==> src/rtl/tetris_ctrl_pkg.sv <==
// ---------------------------------------------------------------------------
// enum_type -- shared types and helpers for the Tetris controller slice.
//
// Contents:
//   state_type      : core states and controller commands share one encoding
//   BTN_*           : bit positions inside the 7-bit btn bus
//   levelFromScore  : BCD score -> difficulty level (0..9)
//   gravPeriod      : level -> gravity period in clk cycles
// ---------------------------------------------------------------------------
package enum_type;

    typedef enum logic [3:0] {
        NONE       = 4'd0,
        INIT       = 4'd1,
        GEN        = 4'd2,
        WAIT       = 4'd3,
        BAR        = 4'd4,
        END        = 4'd5,
        HOLD       = 4'd6,
        DROP       = 4'd7,
        ROTATE     = 4'd8,
        ROTATE_REV = 4'd9,
        LEFT       = 4'd10,
        RIGHT      = 4'd11,
        DOWN       = 4'd12
    } state_type;

    localparam int BTN_LEFT       = 0;
    localparam int BTN_RIGHT      = 1;
    localparam int BTN_ROTATE     = 2;
    localparam int BTN_ROTATE_REV = 3;
    localparam int BTN_DOWN       = 4;
    localparam int BTN_DROP       = 5;
    localparam int BTN_HOLD       = 6;
    localparam int BTN_W          = 7;

    // Any non-zero hundreds/thousands digit pins the level at its maximum.
    function automatic logic [3:0] levelFromScore(input logic [15:0] score);
        return (score[15:8] != 8'd0) ? 4'd9 : score[7:4];
    endfunction

    function automatic logic [31:0] gravPeriod(input logic [3:0] level,
                                               input int base,
                                               input int step);
        return 32'(base - int'(level) * step);
    endfunction

endpackage

==> src/rtl/tetris_cmd_fifo.sv <==
// ---------------------------------------------------------------------------
// tetris_cmd_fifo -- small command FIFO carrying state_type payloads.
//
// Ports:
//   clk, reset      : clock, asynchronous active-high reset
//   flush_i         : synchronous clear of all entries
//   push_i, data_i  : write request and command (accepted when not full or
//                     when a pop happens in the same cycle)
//   pop_i           : read request (ignored when empty)
//   data_o          : head entry, valid while empty_o is low
//   full_o, empty_o : occupancy flags
// ---------------------------------------------------------------------------
module tetris_cmd_fifo
    import enum_type::*;
#(
    parameter int DEPTH = 4
) (
    input  logic      clk,
    input  logic      reset,
    input  logic      flush_i,
    input  logic      push_i,
    input  state_type data_i,
    input  logic      pop_i,
    output state_type data_o,
    output logic      full_o,
    output logic      empty_o
);

    localparam int AW = $clog2(DEPTH);

    state_type      mem_q [DEPTH];
    logic [AW-1:0]  wrPtr_q;
    logic [AW-1:0]  rdPtr_q;
    logic [AW:0]    count_q;
    logic           doPush;
    logic           doPop;

    assign full_o  = (count_q == (AW+1)'(DEPTH));
    assign empty_o = (count_q == '0);
    assign data_o  = mem_q[rdPtr_q];

    // A pop frees the slot the simultaneous push needs, so a full FIFO still
    // accepts a write in a pop cycle.
    assign doPop  = pop_i && !empty_o;
    assign doPush = push_i && (!full_o || doPop);

    always_ff @(posedge clk or posedge reset) begin
        if (reset) begin
            wrPtr_q <= '0;
            rdPtr_q <= '0;
            count_q <= '0;
        end else if (flush_i) begin
            wrPtr_q <= '0;
            rdPtr_q <= '0;
            count_q <= '0;
        end else begin
            if (doPush) wrPtr_q <= wrPtr_q + 1'b1;
            if (doPop)  rdPtr_q <= rdPtr_q + 1'b1;
            count_q <= count_q + (AW+1)'(doPush) - (AW+1)'(doPop);
        end
    end

    // Storage needs no reset: occupancy is tracked by the pointers.
    always_ff @(posedge clk) begin
        if (doPush && !flush_i) mem_q[wrPtr_q] <= data_i;
    end

endmodule

==> src/rtl/tetris_ctrl.sv <==
// ---------------------------------------------------------------------------
// tetris_ctrl -- turns button edges, gravity and garbage-row offers into
// single-cycle commands for the Tetris game core.
//
// Ports:
//   clk, reset             : clock, asynchronous active-high reset
//   btn[6:0]               : {hold, drop, down, rotate_rev, rotate, right, left}
//   core_state             : current core state
//   score[15:0]            : BCD score, selects the gravity level
//   bar_valid, bar_mask_in : garbage-row offer
//   bar_ready              : garbage latch empty
//   ctrl                   : registered command, NONE when idle
//   bar_mask               : garbage row presented to the core
//   overflow               : one-cycle pulse when a button edge is dropped
//
// Build option: define TETRIS_AUTOREPEAT_EN to add DAS/ARR auto-repeat on
// left, right and down. Without it only edges create commands.
// ---------------------------------------------------------------------------
module tetris_ctrl
    import enum_type::*;
#(
    parameter int FIFO_DEPTH   = 4,
    parameter int GRAVITY_BASE = 50_000_000,
    parameter int GRAVITY_STEP = 5_000_000,
    parameter int DAS_CYCLES   = 20_000_000,
    parameter int ARR_CYCLES   = 5_000_000
) (
    input  logic       clk,
    input  logic       reset,
    input  logic [6:0] btn,
    input  state_type  core_state,
    input  logic [15:0] score,
    input  logic       bar_valid,
    input  logic [9:0] bar_mask_in,
    output logic       bar_ready,
    output state_type  ctrl,
    output logic [9:0] bar_mask,
    output logic       overflow
);

    if (FIFO_DEPTH < 2 || (FIFO_DEPTH & (FIFO_DEPTH - 1)) != 0 ||
        DAS_CYCLES < 1 || ARR_CYCLES < 1 ||
        GRAVITY_BASE <= 9 * GRAVITY_STEP) begin : gBadParams
        $error("tetris_ctrl: illegal parameter set");
    end

    logic [BTN_W-1:0] btnPrev_q, flags_q, flags_d;
    logic [BTN_W-1:0] edges, cand, pushOneHot, rptSet;
    state_type        coreState_q, ctrl_q, ctrl_d, pushCmd, fifoHead;
    logic             fifoFull, fifoEmpty, fifoPush, fifoPop;
    logic             idle, canIssue, fullEff, overflow_q, overflow_d;
    logic [31:0]      gravCnt_q, gravCnt_d, period;
    logic             gravPend_q, gravPend_d, gravExpire;
    logic [9:0]       barMask_q, barMask_d;
    logic             barPend_q, barPend_d, barIssued_q, barIssued_d;

    assign ctrl      = ctrl_q;
    assign overflow  = overflow_q;
    assign bar_mask  = barMask_q;
    assign bar_ready = !barPend_q;

    tetris_cmd_fifo #(.DEPTH(FIFO_DEPTH)) uFifo (
        .clk     (clk),
        .reset   (reset),
        .flush_i (idle),
        .push_i  (fifoPush),
        .data_i  (pushCmd),
        .pop_i   (fifoPop),
        .data_o  (fifoHead),
        .full_o  (fifoFull),
        .empty_o (fifoEmpty)
    );

`ifdef TETRIS_AUTOREPEAT_EN
    localparam int RPT_N = 3;
    localparam int RPT_BIT [RPT_N] = '{BTN_LEFT, BTN_RIGHT, BTN_DOWN};

    logic [31:0]      rptCnt_q [RPT_N];
    logic [RPT_N-1:0] rptArmed_q;
    logic [RPT_N-1:0] rptHeld, rptFire;

    // First repeat after DAS_CYCLES of continuous hold, then every ARR_CYCLES.
    always_comb begin
        rptSet  = '0;
        rptHeld = '0;
        rptFire = '0;
        for (int i = 0; i < RPT_N; i++) begin
            rptHeld[i] = btn[RPT_BIT[i]] && btnPrev_q[RPT_BIT[i]];
            rptFire[i] = rptHeld[i] &&
                ((!rptArmed_q[i] && rptCnt_q[i] == 32'(DAS_CYCLES - 1)) ||
                 ( rptArmed_q[i] && rptCnt_q[i] == 32'(ARR_CYCLES - 1)));
            rptSet[RPT_BIT[i]] = rptFire[i];
        end
    end

    always_ff @(posedge clk or posedge reset) begin
        if (reset) begin
            for (int i = 0; i < RPT_N; i++) rptCnt_q[i] <= '0;
            rptArmed_q <= '0;
        end else begin
            for (int i = 0; i < RPT_N; i++) begin
                if (!rptHeld[i]) begin
                    rptCnt_q[i]   <= '0;
                    rptArmed_q[i] <= 1'b0;
                end else if (rptFire[i]) begin
                    rptCnt_q[i]   <= '0;
                    rptArmed_q[i] <= 1'b1;
                end else begin
                    rptCnt_q[i] <= rptCnt_q[i] + 32'd1;
                end
            end
        end
    end
`else
    assign rptSet = '0;
`endif

    assign period = gravPeriod(levelFromScore(score), GRAVITY_BASE, GRAVITY_STEP);

    always_comb begin
        edges      = (btn & ~btnPrev_q) | rptSet;
        idle       = (coreState_q == INIT) || (coreState_q == END);
        canIssue   = !idle && (coreState_q == WAIT) && (ctrl_q == NONE);
        fifoPop    = canIssue && !fifoEmpty;
        fullEff    = fifoFull && !fifoPop;

        // Command selection: queued buttons first, then gravity, then garbage.
        // While idle a button only nudges the core with DOWN.
        ctrl_d = NONE;
        if (idle) begin
            if (|edges) ctrl_d = DOWN;
        end else if (canIssue) begin
            if (!fifoEmpty)                     ctrl_d = fifoHead;
            else if (gravPend_q)                ctrl_d = DOWN;
            else if (barPend_q && !barIssued_q) ctrl_d = BAR;
        end

        // New edges join the pending flags so a lone press reaches the FIFO
        // in the same cycle. With no room, fresh edges are dropped.
        cand       = '0;
        pushOneHot = '0;
        pushCmd    = NONE;
        overflow_d = 1'b0;
        flags_d    = '0;
        if (!idle) begin
            cand       = fullEff ? flags_q : (flags_q | edges);
            overflow_d = fullEff && (|edges);
            if (!fullEff) begin
                if      (cand[BTN_HOLD])       begin pushOneHot[BTN_HOLD]       = 1'b1; pushCmd = HOLD;       end
                else if (cand[BTN_DROP])       begin pushOneHot[BTN_DROP]       = 1'b1; pushCmd = DROP;       end
                else if (cand[BTN_ROTATE])     begin pushOneHot[BTN_ROTATE]     = 1'b1; pushCmd = ROTATE;     end
                else if (cand[BTN_ROTATE_REV]) begin pushOneHot[BTN_ROTATE_REV] = 1'b1; pushCmd = ROTATE_REV; end
                else if (cand[BTN_LEFT])       begin pushOneHot[BTN_LEFT]       = 1'b1; pushCmd = LEFT;       end
                else if (cand[BTN_RIGHT])      begin pushOneHot[BTN_RIGHT]      = 1'b1; pushCmd = RIGHT;      end
                else if (cand[BTN_DOWN])       begin pushOneHot[BTN_DOWN]       = 1'b1; pushCmd = DOWN;       end
            end
            flags_d = cand & ~pushOneHot;
        end
        fifoPush = |pushOneHot;

        // Gravity: >= rather than == keeps the counter bounded when a level-up
        // shortens the period below the current count.
        gravExpire = 1'b0;
        gravCnt_d  = gravCnt_q;
        if (coreState_q == GEN) begin
            gravCnt_d = '0;
        end else if (!idle) begin
            if (gravCnt_q >= period - 32'd1) begin
                gravCnt_d  = '0;
                gravExpire = 1'b1;
            end else begin
                gravCnt_d = gravCnt_q + 32'd1;
            end
        end

        gravPend_d = gravPend_q;
        if (idle) begin
            gravPend_d = 1'b0;
        end else begin
            if (ctrl_d == DOWN || ctrl_d == DROP) gravPend_d = 1'b0;
            if (gravExpire)                       gravPend_d = 1'b1;
        end

        // Garbage row: latched until the core has spent a cycle in BAR.
        barPend_d   = barPend_q;
        barIssued_d = barIssued_q;
        barMask_d   = barMask_q;
        if (bar_valid && !barPend_q && bar_mask_in != 10'd0) begin
            barPend_d   = 1'b1;
            barIssued_d = 1'b0;
            barMask_d   = bar_mask_in;
        end
        if (ctrl_d == BAR) barIssued_d = 1'b1;
        if (barIssued_q && coreState_q == BAR) begin
            barPend_d   = 1'b0;
            barIssued_d = 1'b0;
            barMask_d   = '0;
        end
    end

    always_ff @(posedge clk or posedge reset) begin
        if (reset) begin
            btnPrev_q   <= '0;
            flags_q     <= '0;
            coreState_q <= INIT;
            ctrl_q      <= NONE;
            overflow_q  <= 1'b0;
            gravCnt_q   <= '0;
            gravPend_q  <= 1'b0;
            barMask_q   <= '0;
            barPend_q   <= 1'b0;
            barIssued_q <= 1'b0;
        end else begin
            btnPrev_q   <= btn;
            flags_q     <= flags_d;
            coreState_q <= core_state;
            ctrl_q      <= ctrl_d;
            overflow_q  <= overflow_d;
            gravCnt_q   <= gravCnt_d;
            gravPend_q  <= gravPend_d;
            barMask_q   <= barMask_d;
            barPend_q   <= barPend_d;
            barIssued_q <= barIssued_d;
        end
    end

endmodule
==> config.mk <==
export PLATFORM = ihp-sg13g2
export DESIGN_NAME = tetris_ctrl
export DESIGN_NICKNAME = d
export VERILOG_FILES = /design/src/rtl/tetris_ctrl_pkg.sv /design/src/rtl/tetris_cmd_fifo.sv /design/src/rtl/tetris_ctrl.sv
export SDC_FILE = /design/constraint.sdc
export NUM_CORES = 1
export LEC_CHECK = 0
export BUFFER_PORTS_ARGS = -buffer_cell sg13g2_buf_2
export CAP_MARGIN = 20
export CORE_MARGIN = 22
export CORE_UTILIZATION = 33
export CTS_CLUSTER_DIAMETER = 30
export CTS_CLUSTER_SIZE = 6
export DETAILED_ROUTE_END_ITERATION = 16
export SYNTH_ARGS = -nofsm -noshare
export SYNTH_HDL_FRONTEND = slang
export SYNTH_HIERARCHICAL = 1
export SYNTH_SLANG_ARGS = --single-unit
==> constraint.sdc <==
create_clock -name clk -period 3.4 [get_ports clk]
set_clock_uncertainty 0.2 [all_clocks]
set_input_delay 0.34 -clock clk [delete_from_list [all_inputs] [get_ports clk]]
set_output_delay 0.34 -clock clk [all_outputs]
set_load 0.005 [all_outputs]
==> summary.txt, run 1 <==
Status
  – Status: finished with violations
  – Failing checks: max-fanout violations

Global route
  – All-Layer GR Usage: under 10%
  – Vias in the first global route: roughly 5.0k
  – Largest net degree at the start of global routing: 17
  – Initial antenna violation count: 0
  – Global-route wire length before repair: about 31000 um
  – Overflow left after global routing: 0

Critical path
  – CP delay by family, top: simple AND/OR/NAND/NOR gates
  – Data arrival, critical path: 2710 ps
  – Worst-path maximum fanout: 6
  – Crit. Startpoint: coreState_q[0]$_DFF_PP1_
  – CP most frequent cell: nor2_1
  – Setup crit end kind: flop
  – CP cell instances: nor2_1 -> nand3_1 -> nor2_1 -> buf_1 -> nor2b_1 -> nor2_1 -> nor3_1 -> and2_1 -> and2_1 -> a21oi_1 -> inv_1 -> nor2_1 -> nand4_1 -> mux2_1
  – Reg-to-reg startpoint: coreState_q[0]$_DFF_PP1_
  – Worst Path Class, Setup: flop to flop
  – Slowest CP cell: nand4_1
  – CP peak stage delay: between 300 and 400 ps
  – Startpoint types: flop
  – Buffer and inverter count on the worst path: 2
  – CP required: approximately 3400 ps

Synthesis
  – Share of Yosys cell area claimed by the top area cell type: a little over two fifths
  – Simple-gate portion of the synthesized area: between 20% and 30%
  – Cell taking the most area after synthesis: dfrbpq_1
  – Synthesized instance count: between 600 and 700
  – Ys Warns: 4
  – Largest family of logic cells by synthesized area: simple AND/OR/NAND/NOR gates
  – Most common cell in the netlist: dfrbpq_1
  – XOR/XNOR Fraction of Synth Area: under 10%
  – Sequential-to-total area share from yosys stat: 43.2%
  – Top FF cell, synth: dfrbpq_1
  – Synth top cells by count: 91 x dfrbpq_1, 60 x nor3_1, 43 x nor2_1
  – Post-Syn Area: about 0.010 mm2
  – Mux share of post-synthesis cell area: ~7.5%
  – Synth unique cells: 36
  – Largest cells by area after synthesis: dfrbpq_1 43%, mux2_1 5.6%, nor3_1 5.3%
  – Compound-cell area share of the yosys netlist: 11.4%
  – FF+latch count, synth: between 90 and 100
  – Synth Area per Inst: around 16 um2

Floorplan
  – Tap Count: 0
  – Chip width: 221 um
  – IO Pins: 56
  – FP Rows: 46
  – Initial Util: 33.6%
  – Core area: 0.0307 mm2
  – Die Ht: roughly 220 um
  – Die Area: about 0.049 mm2

Timing
  – Endpoints failing setup: 0
  – Post-Route Setup TNS: 0 ps
  – Worst-margin pin slew: 505 ps
  – Max-slew headroom: 79.8%
  – Fmax: around 0.36 GHz
  – Final min period: 2740 ps
  – Max Slew Vio Count: 0
  – Fin. Hold Viols: 0
  – RSZ-0062 raised after global routing: no
  – Fin crit share: between 80% and 90%
  – Max-fanout violation count: 1

Power
  – Lkg Pwr: approximately 1200 nW
  – Power density over the cells: 308 mW/mm2
  – VDD IR-drop max: 2.78 mV
  – Power, Total: approximately 0.0036 W

Flow run
  – Max-cap violations: 0

Finish
  – Syn-to-layout area delta: 14.2%
  – Share of cells above drive strength 1: about 10%
  – Final core utilization: a little under two fifths
  – Ant diodes: 0
  – Nets: between 700 and 800
  – Fill count: slightly below 2k

Min path
  – Hold WC Path Type: flop to flop
  – HP Start: flags_q[5]$_DFF_PP0_

Route
  – Drt pass-1 iters: 4
  – Vias/cell: 6.35
  – Routed wire length: around 19000 um
  – Residual DRC: 0
  – Wire length per cell after detailed routing: roughly 25 um
  – ANT nets after route: 0
  – Vias post-DR: about 4.8k
  – DRT iter0 DRCs: ~250

Placement
  – Port bufs: 51
  – Routability Congestion: 0.483
  – Hpwl dp: 15100 um

Clock tree
  – Maximum buffer depth of the clock tree: 2
  – Htree depth: 4
  – CTS Sinks: between 90 and 100
  – CTS tree: built
  – Clock Latency Late Sink: ~300 ps
  – # Post-CTS Setup Buffers: 0
  – Clock-pin slew on the worst setup and hold paths: ~30 ps
  – CTS root buf: buf_8
  – Number of buffers created by CTS: 17
## layout by cell type (no fill, tap or decap), types with 2 or more instances in the layout
| cell type | count |
|---|---|
| dfrbpq_1 | 91 |
| nor3_1 | 60 |
| buf_2 | 51 |
| buf_1 | 50 |
| nor2_1 | 43 |
| nand2_1 | 42 |
| o21ai_1 | 39 |
| inv_1 | 33 |
| mux2_1 | 32 |
| a21oi_1 | 32 |
| nor2b_1 | 31 |
| nand3_1 | 24 |
| xnor2_1 | 23 |
| and2_1 | 18 |
| a22oi_1 | 16 |
| xor2_1 | 16 |
| buf_16 | 16 |
| tiehi | 16 |
| a221oi_1 | 15 |
| nand2b_1 | 14 |
| and3_1 | 12 |
| dlygate4sd3_1 | 12 |
| a21o_1 | 11 |
| or2_1 | 11 |
| nand4_1 | 11 |
| nor4_1 | 10 |
| and4_1 | 5 |
| nand3b_1 | 5 |
| mux4_1 | 5 |
| or4_1 | 3 |
| and3_2 | 3 |
| or3_1 | 2 |
| nor3_2 | 2 |
## what timing repair did
item | in CTS | in global routing
gates resized for setup | 0 | 0
endpoints found under the hold margin | 11 | 1
endpoints found under the setup margin | 0 | 0
hold buffers | 11 | 1
## stage by stage
step	hold WS, ps	setup WS [ps]	instance area [um2]	instances
after CTS	31.9	652	11800	757
final	103	660	11800	758
after detailed placement	92.2	548	10800	724
after global placement	79.6	563	10800	724
after global routing	59.6	301	11800	758
after floorplan	66.6	1230	10400	668
## layer usage
metal / global-route usage [%] / wire length, um / up-vias
Metal5: 0 / 0 / -
Metal2: 14.4 / 11100 / 2194
Metal4: 0 / 264 / 0
Metal1: - / - / 2567
Metal3: 7.96 / 7720 / 53
## cell families (layout without fill, tap and decap cells)
family	after synthesis	count (layout)
xor gates and xnor gates	39	39
buffers and inverters	73	163
other	1	16
and+or+nand+nor	299	299
muxes	37	37
DFF	91	91
AOI/OAI and AO/OA	113	113
## registers in the layout, summed over array words and instances, names as in the netlist
name,flops
ctrl,4
bar_mask,10
gravPend_q,1
btnPrev_q,7
uFifo/count_q,3
flags_q,7
uFifo/rdPtr_q,2
uFifo/wrPtr_q,2
gravCnt_q,32
barIssued_q,1
barPend_q,1
uFifo/mem_q,16
overflow,1
coreState_q,4
## power by group
group / internal, W / total (W) / switching, W
clock: 0.000708 / 0.00103 / 0.000318
combinational: 0.000375 / 0.000676 / 0.000301
sequential: 0.00180 / 0.00192 / 0.000119
## final cells by class
| type | count | area (um2) | share of cell area [%] |
|---|---|---|---|
| Timing Repair Buffer | 113 | 1020 | 8.67 |
| Clock inverter | 5 | 27.2 | 0.231 |
| Sequential cell | 91 | 4460 | 37.8 |
| Inverter | 28 | 152 | 1.29 |
| Multi-Input combinational cell | 488 | 5260 | 44.7 |
| Clock buffer | 17 | 749 | 6.36 |
| Tie cell | 16 | 116 | 0.985 |
## worst register-to-register path, delay by kind of cell (launching register included)
family / cells / stage delay, ps
AND/OR/NAND/NOR: 10 / 1510
multiplexers: 1 / 220
AO/OA/AOI/OAI: 1 / 240
buffers and inverters: 2 / 250
flip-flops: 1 / 200
## final timing paths
check	slack, ps	to	depth (start not counted)
max	660	uFifo/mem_q[2][2]$_DFFE_PP_	14
min	100	flags_q[5]$_DFF_PP0_	2
max reg2reg	660	uFifo/mem_q[2][2]$_DFFE_PP_	14
min reg2reg	100	flags_q[5]$_DFF_PP0_	2
max in group asynchronous	2200	coreState_q[0]$_DFF_PP1_	4
min in group asynchronous	230	uFifo/count_q[1]$_DFF_PP0_	2
(Power assumes the default switching activity.)
==> run 2: changes to the inputs <==
--- a/config.mk
+++ b/config.mk
@@ -5,6 +5,7 @@
 export SDC_FILE = /design/constraint.sdc
 export NUM_CORES = 1
 export LEC_CHECK = 0
+export ABC_AREA = 1
 export BUFFER_PORTS_ARGS = -buffer_cell sg13g2_buf_2
 export CAP_MARGIN = 20
 export CORE_MARGIN = 22
==> constraint.sdc (replaced) <==
create_clock -name clk -period 2.3 [get_ports clk]
set_clock_uncertainty 0.2 [all_clocks]
set_input_delay 0.23 -clock clk [delete_from_list [all_inputs] [get_ports clk]]
set_output_delay 0.23 -clock clk [all_outputs]
set_load 0.005 [all_outputs]
==> summary.txt, run 2 <==
Finish
  – Ant diodes: 0
  – Flip-flop count of the largest register after layout: 32
  – Storage cell area: approximately 0.0045 mm2
  – Area occupied by multi-input gates: around 0.0044 mm2
  – Fill count: 1766
  – Leading cell types in the layout, fill and taps excluded: 111 x buf_1, 105 x inv_1, 96 x nand2_1
  – Final Cell Area: ~0.012 mm2
  – Nets: slightly above 900
  – Syn-to-layout area delta: 27.3%
  – Largest Register: gravCnt_q
  – Commonest non-fill, non-tap cell in the layout: buf_1
  – Share of cells above drive strength 1: between 20% and 30%

Global route
  – Initial antenna violation count: 0
  – Vias in the first global route: 4871
  – Global-route wire length before repair: 28500 um
  – All-Layer GR Usage: about 5.3%
  – Overflow left after global routing: 0
  – Largest net degree at the start of global routing: 17

Timing
  – Max-fanout violation count: 1
  – Fin crit share: between 90% and 100%
  – Final min period: roughly 2200 ps
  – Worst setup margin: approximately 80 ps
  – Endpoints failing setup: 0
  – Max Slew Vio Count: 0
  – Worst-margin pin slew: between 200 and 300 ps
  – Fmax: 0.450 GHz
  – Fin. Hold Viols: 0
  – Max-slew headroom: 89.8%

Power
  – Clock power frac: 28.4%
  – Comb pwr share: between 10% and 20%
  – VDD IR-drop max: between 20 and 30 mV
  – Power density over the cells: between 400 and 500 mW/mm2
  – Cell Int Power: about 0.0042 W
  – Flop pwr share: about half
  – Lkg Pwr: 1080 nW
  – Sw Pwr: about 0.0012 W
  – Sw Share: 22.5%

Placement
  – Post-DP Area: 0.0108 mm2
  – Post-place setup slack: -199 ps
  – Hpwl dp: ~14000 um
  – Routability Congestion: 0.489
  – Port bufs: slightly above 50

Clock tree
  – Number of buffers created by CTS: 17
  – CTS root buf: buf_8
  – Maximum buffer depth of the clock tree: 2
  – Clock Latency Late Sink: roughly 300 ps
  – CTS tree: built
  – Htree depth: 4
  – CTS Sinks: 91
  – Clock-pin slew on the worst setup and hold paths: around 30 ps

Floorplan
  – Core area: about 0.028 mm2
  – Initial Util: 33.8%
  – Die Area: ~0.046 mm2
  – Die Ht: ~210 um
  – FP Rows: between 40 and 50
  – IO Pins: 56
  – Chip width: 214 um
  – Tap Count: 0

Critical path
  – Startpoint types: input port
  – Setup crit end kind: flop
  – R2R Setup Slk: approximately 140 ps
  – Data arrival, critical path: approximately 2200 ps
  – Worst-path maximum fanout: 8
  – Worst Path Class, Setup: input port to flop
  – CP required: 2270 ps

Route
  – Vias/cell: 5.42
  – ANT nets after route: 0
  – Drt pass-1 iters: 4
  – Routed wire length: between 15000 and 20000 um
  – Wire length per cell after detailed routing: slightly above 20 um
  – DRT iter0 DRCs: 171
  – Residual DRC: 0
  – Vias post-DR: around 4.8k

Min path
  – Hold WC Path Type: input port to asynchronous set/reset pin

Synthesis
  – Post-Syn Area: roughly 0.0096 mm2
  – Sequential-to-total area share from yosys stat: between 40% and 50%
  – Most common cell in the netlist: nand2_1
  – Ys Warns: 4
  – Cell taking the most area after synthesis: dfrbpq_1
  – FF+latch count, synth: 91
  – Top FF cell, synth: dfrbpq_1
  – Synth unique cells: 33
  – Synth Area per Inst: ~15 um2
  – Synthesized instance count: roughly 660
  – Synth top cells by count: 103 x nand2_1, 102 x inv_1, 91 x dfrbpq_1
  – Share of Yosys cell area claimed by the top area cell type: between 40% and 50%
  – Largest cells by area after synthesis: dfrbpq_1 46%, nand2_1 7.8%, inv_1 5.8%

Status
  – Failing checks: max-fanout violations
  – Status: finished with violations

Flow run
  – Max-cap violations: 0
[run 2: cell families (layout without fill, tap and decap cells)]
logic type	Yosys count	count (layout)	share of synthesized area, %
xor gates and xnor gates	29	29	4.39
other	1	16	0.0757
and+or+nand+nor	280	280	25.1
buffers and inverters	124	334	9.12
AOI/OAI and AO/OA	130	130	14.7
DFF	91	91	46.5
muxes	1	1	0.189
[run 2: area by class of cell]
type / count / area share (%)
Multi-Input combinational cell: 440 / 35.7
Tie cell: 16 / 0.951
Inverter: 105 / 4.75
Clock inverter: 5 / 0.223
Clock buffer: 17 / 6.13
Timing Repair Buffer: 207 / 15.7
Sequential cell: 91 / 36.5
[run 2: what timing repair did]
action,in CTS,in global routing
resized for setup,0,27
setup endpoints to repair,0,52
hold buffers,21,0
hold endpoints to repair,21,0
setup buffers,0,18
[run 2: routing by layer]
| metal | global-route usage [%] | vias to the layer above | wire [um] |
|---|---|---|---|
| Metal1 | - | 2630 | - |
| Metal2 | 13.9 | 2065 | 10300 |
| Metal3 | 8.07 | 77 | 7270 |
| Metal4 | 0 | 0 | 388 |
| Metal5 | 0 | - | 0 |
[run 2: worst paths after layout]
kind | from | end | depth (start not counted)
max in group asynchronous | reset | btnPrev_q[6]$_DFF_PP0_ | 5
setup reg to reg | gravCnt_q[1]$_DFFE_PP0P_ | gravCnt_q[24]$_DFFE_PP0P_ | 27
hold / removal | reset | gravCnt_q[29]$_DFFE_PP0P_ | 2
setup / recovery | score[10] | gravCnt_q[24]$_DFFE_PP0P_ | 27
hold reg to reg | flags_q[6]$_DFF_PP0_ | flags_q[6]$_DFF_PP0_ | 1
min in group clk | flags_q[6]$_DFF_PP0_ | flags_q[6]$_DFF_PP0_ | 1
[run 2: power groups by stage]
stage	Clock, W	Sequential (W)	Combinational, W
floorplan	0	0.00278	0.000648
global placement	0	0.00279	0.000987
detailed placement	0	0.00280	0.00100
CTS	0.00155	0.00278	0.00104
global route	0.00161	0.00281	0.00120
finish	0.00153	0.00278	0.00107
[run 2: through the flow]
stage | hold slack [ps] | utilization (%) | setup TNS [ps] | instances | total power, W
floorplan | 62.2 | - | 0 | 671 | 0.00343
global placement | 78.6 | 38.2 | -4720 | 820 | 0.00378
detailed placement | 76.9 | 38.2 | -5630 | 820 | 0.00380
CTS | 28.1 | 42.2 | 0 | 863 | 0.00537
global route | 42.5 | 43.1 | -516 | 881 | 0.00562
finish | 24.5 | 43.1 | 0 | 881 | 0.00538
[run 2: worst max-delay path, stage by stage]
cell	delay, ps
buf_2	60
nor2_2	60
nand2_2	60
nor2_2	120
buf_2	130
nand2_2	90
nor2_2	140
nor2_2	70
inv_2	50
a221oi_1	70
o21ai_1	80
buf_2	120
buf_1	60
nand2_1	50
nand2_2	40
nand2_2	50
nand2_2	30
nand2_2	50
nand2_2	30
nand2_2	50
nand2_2	30
nand2_2	50
nand2_2	40
nand3_1	100
buf_2	140
buf_8	100
a21oi_2	60
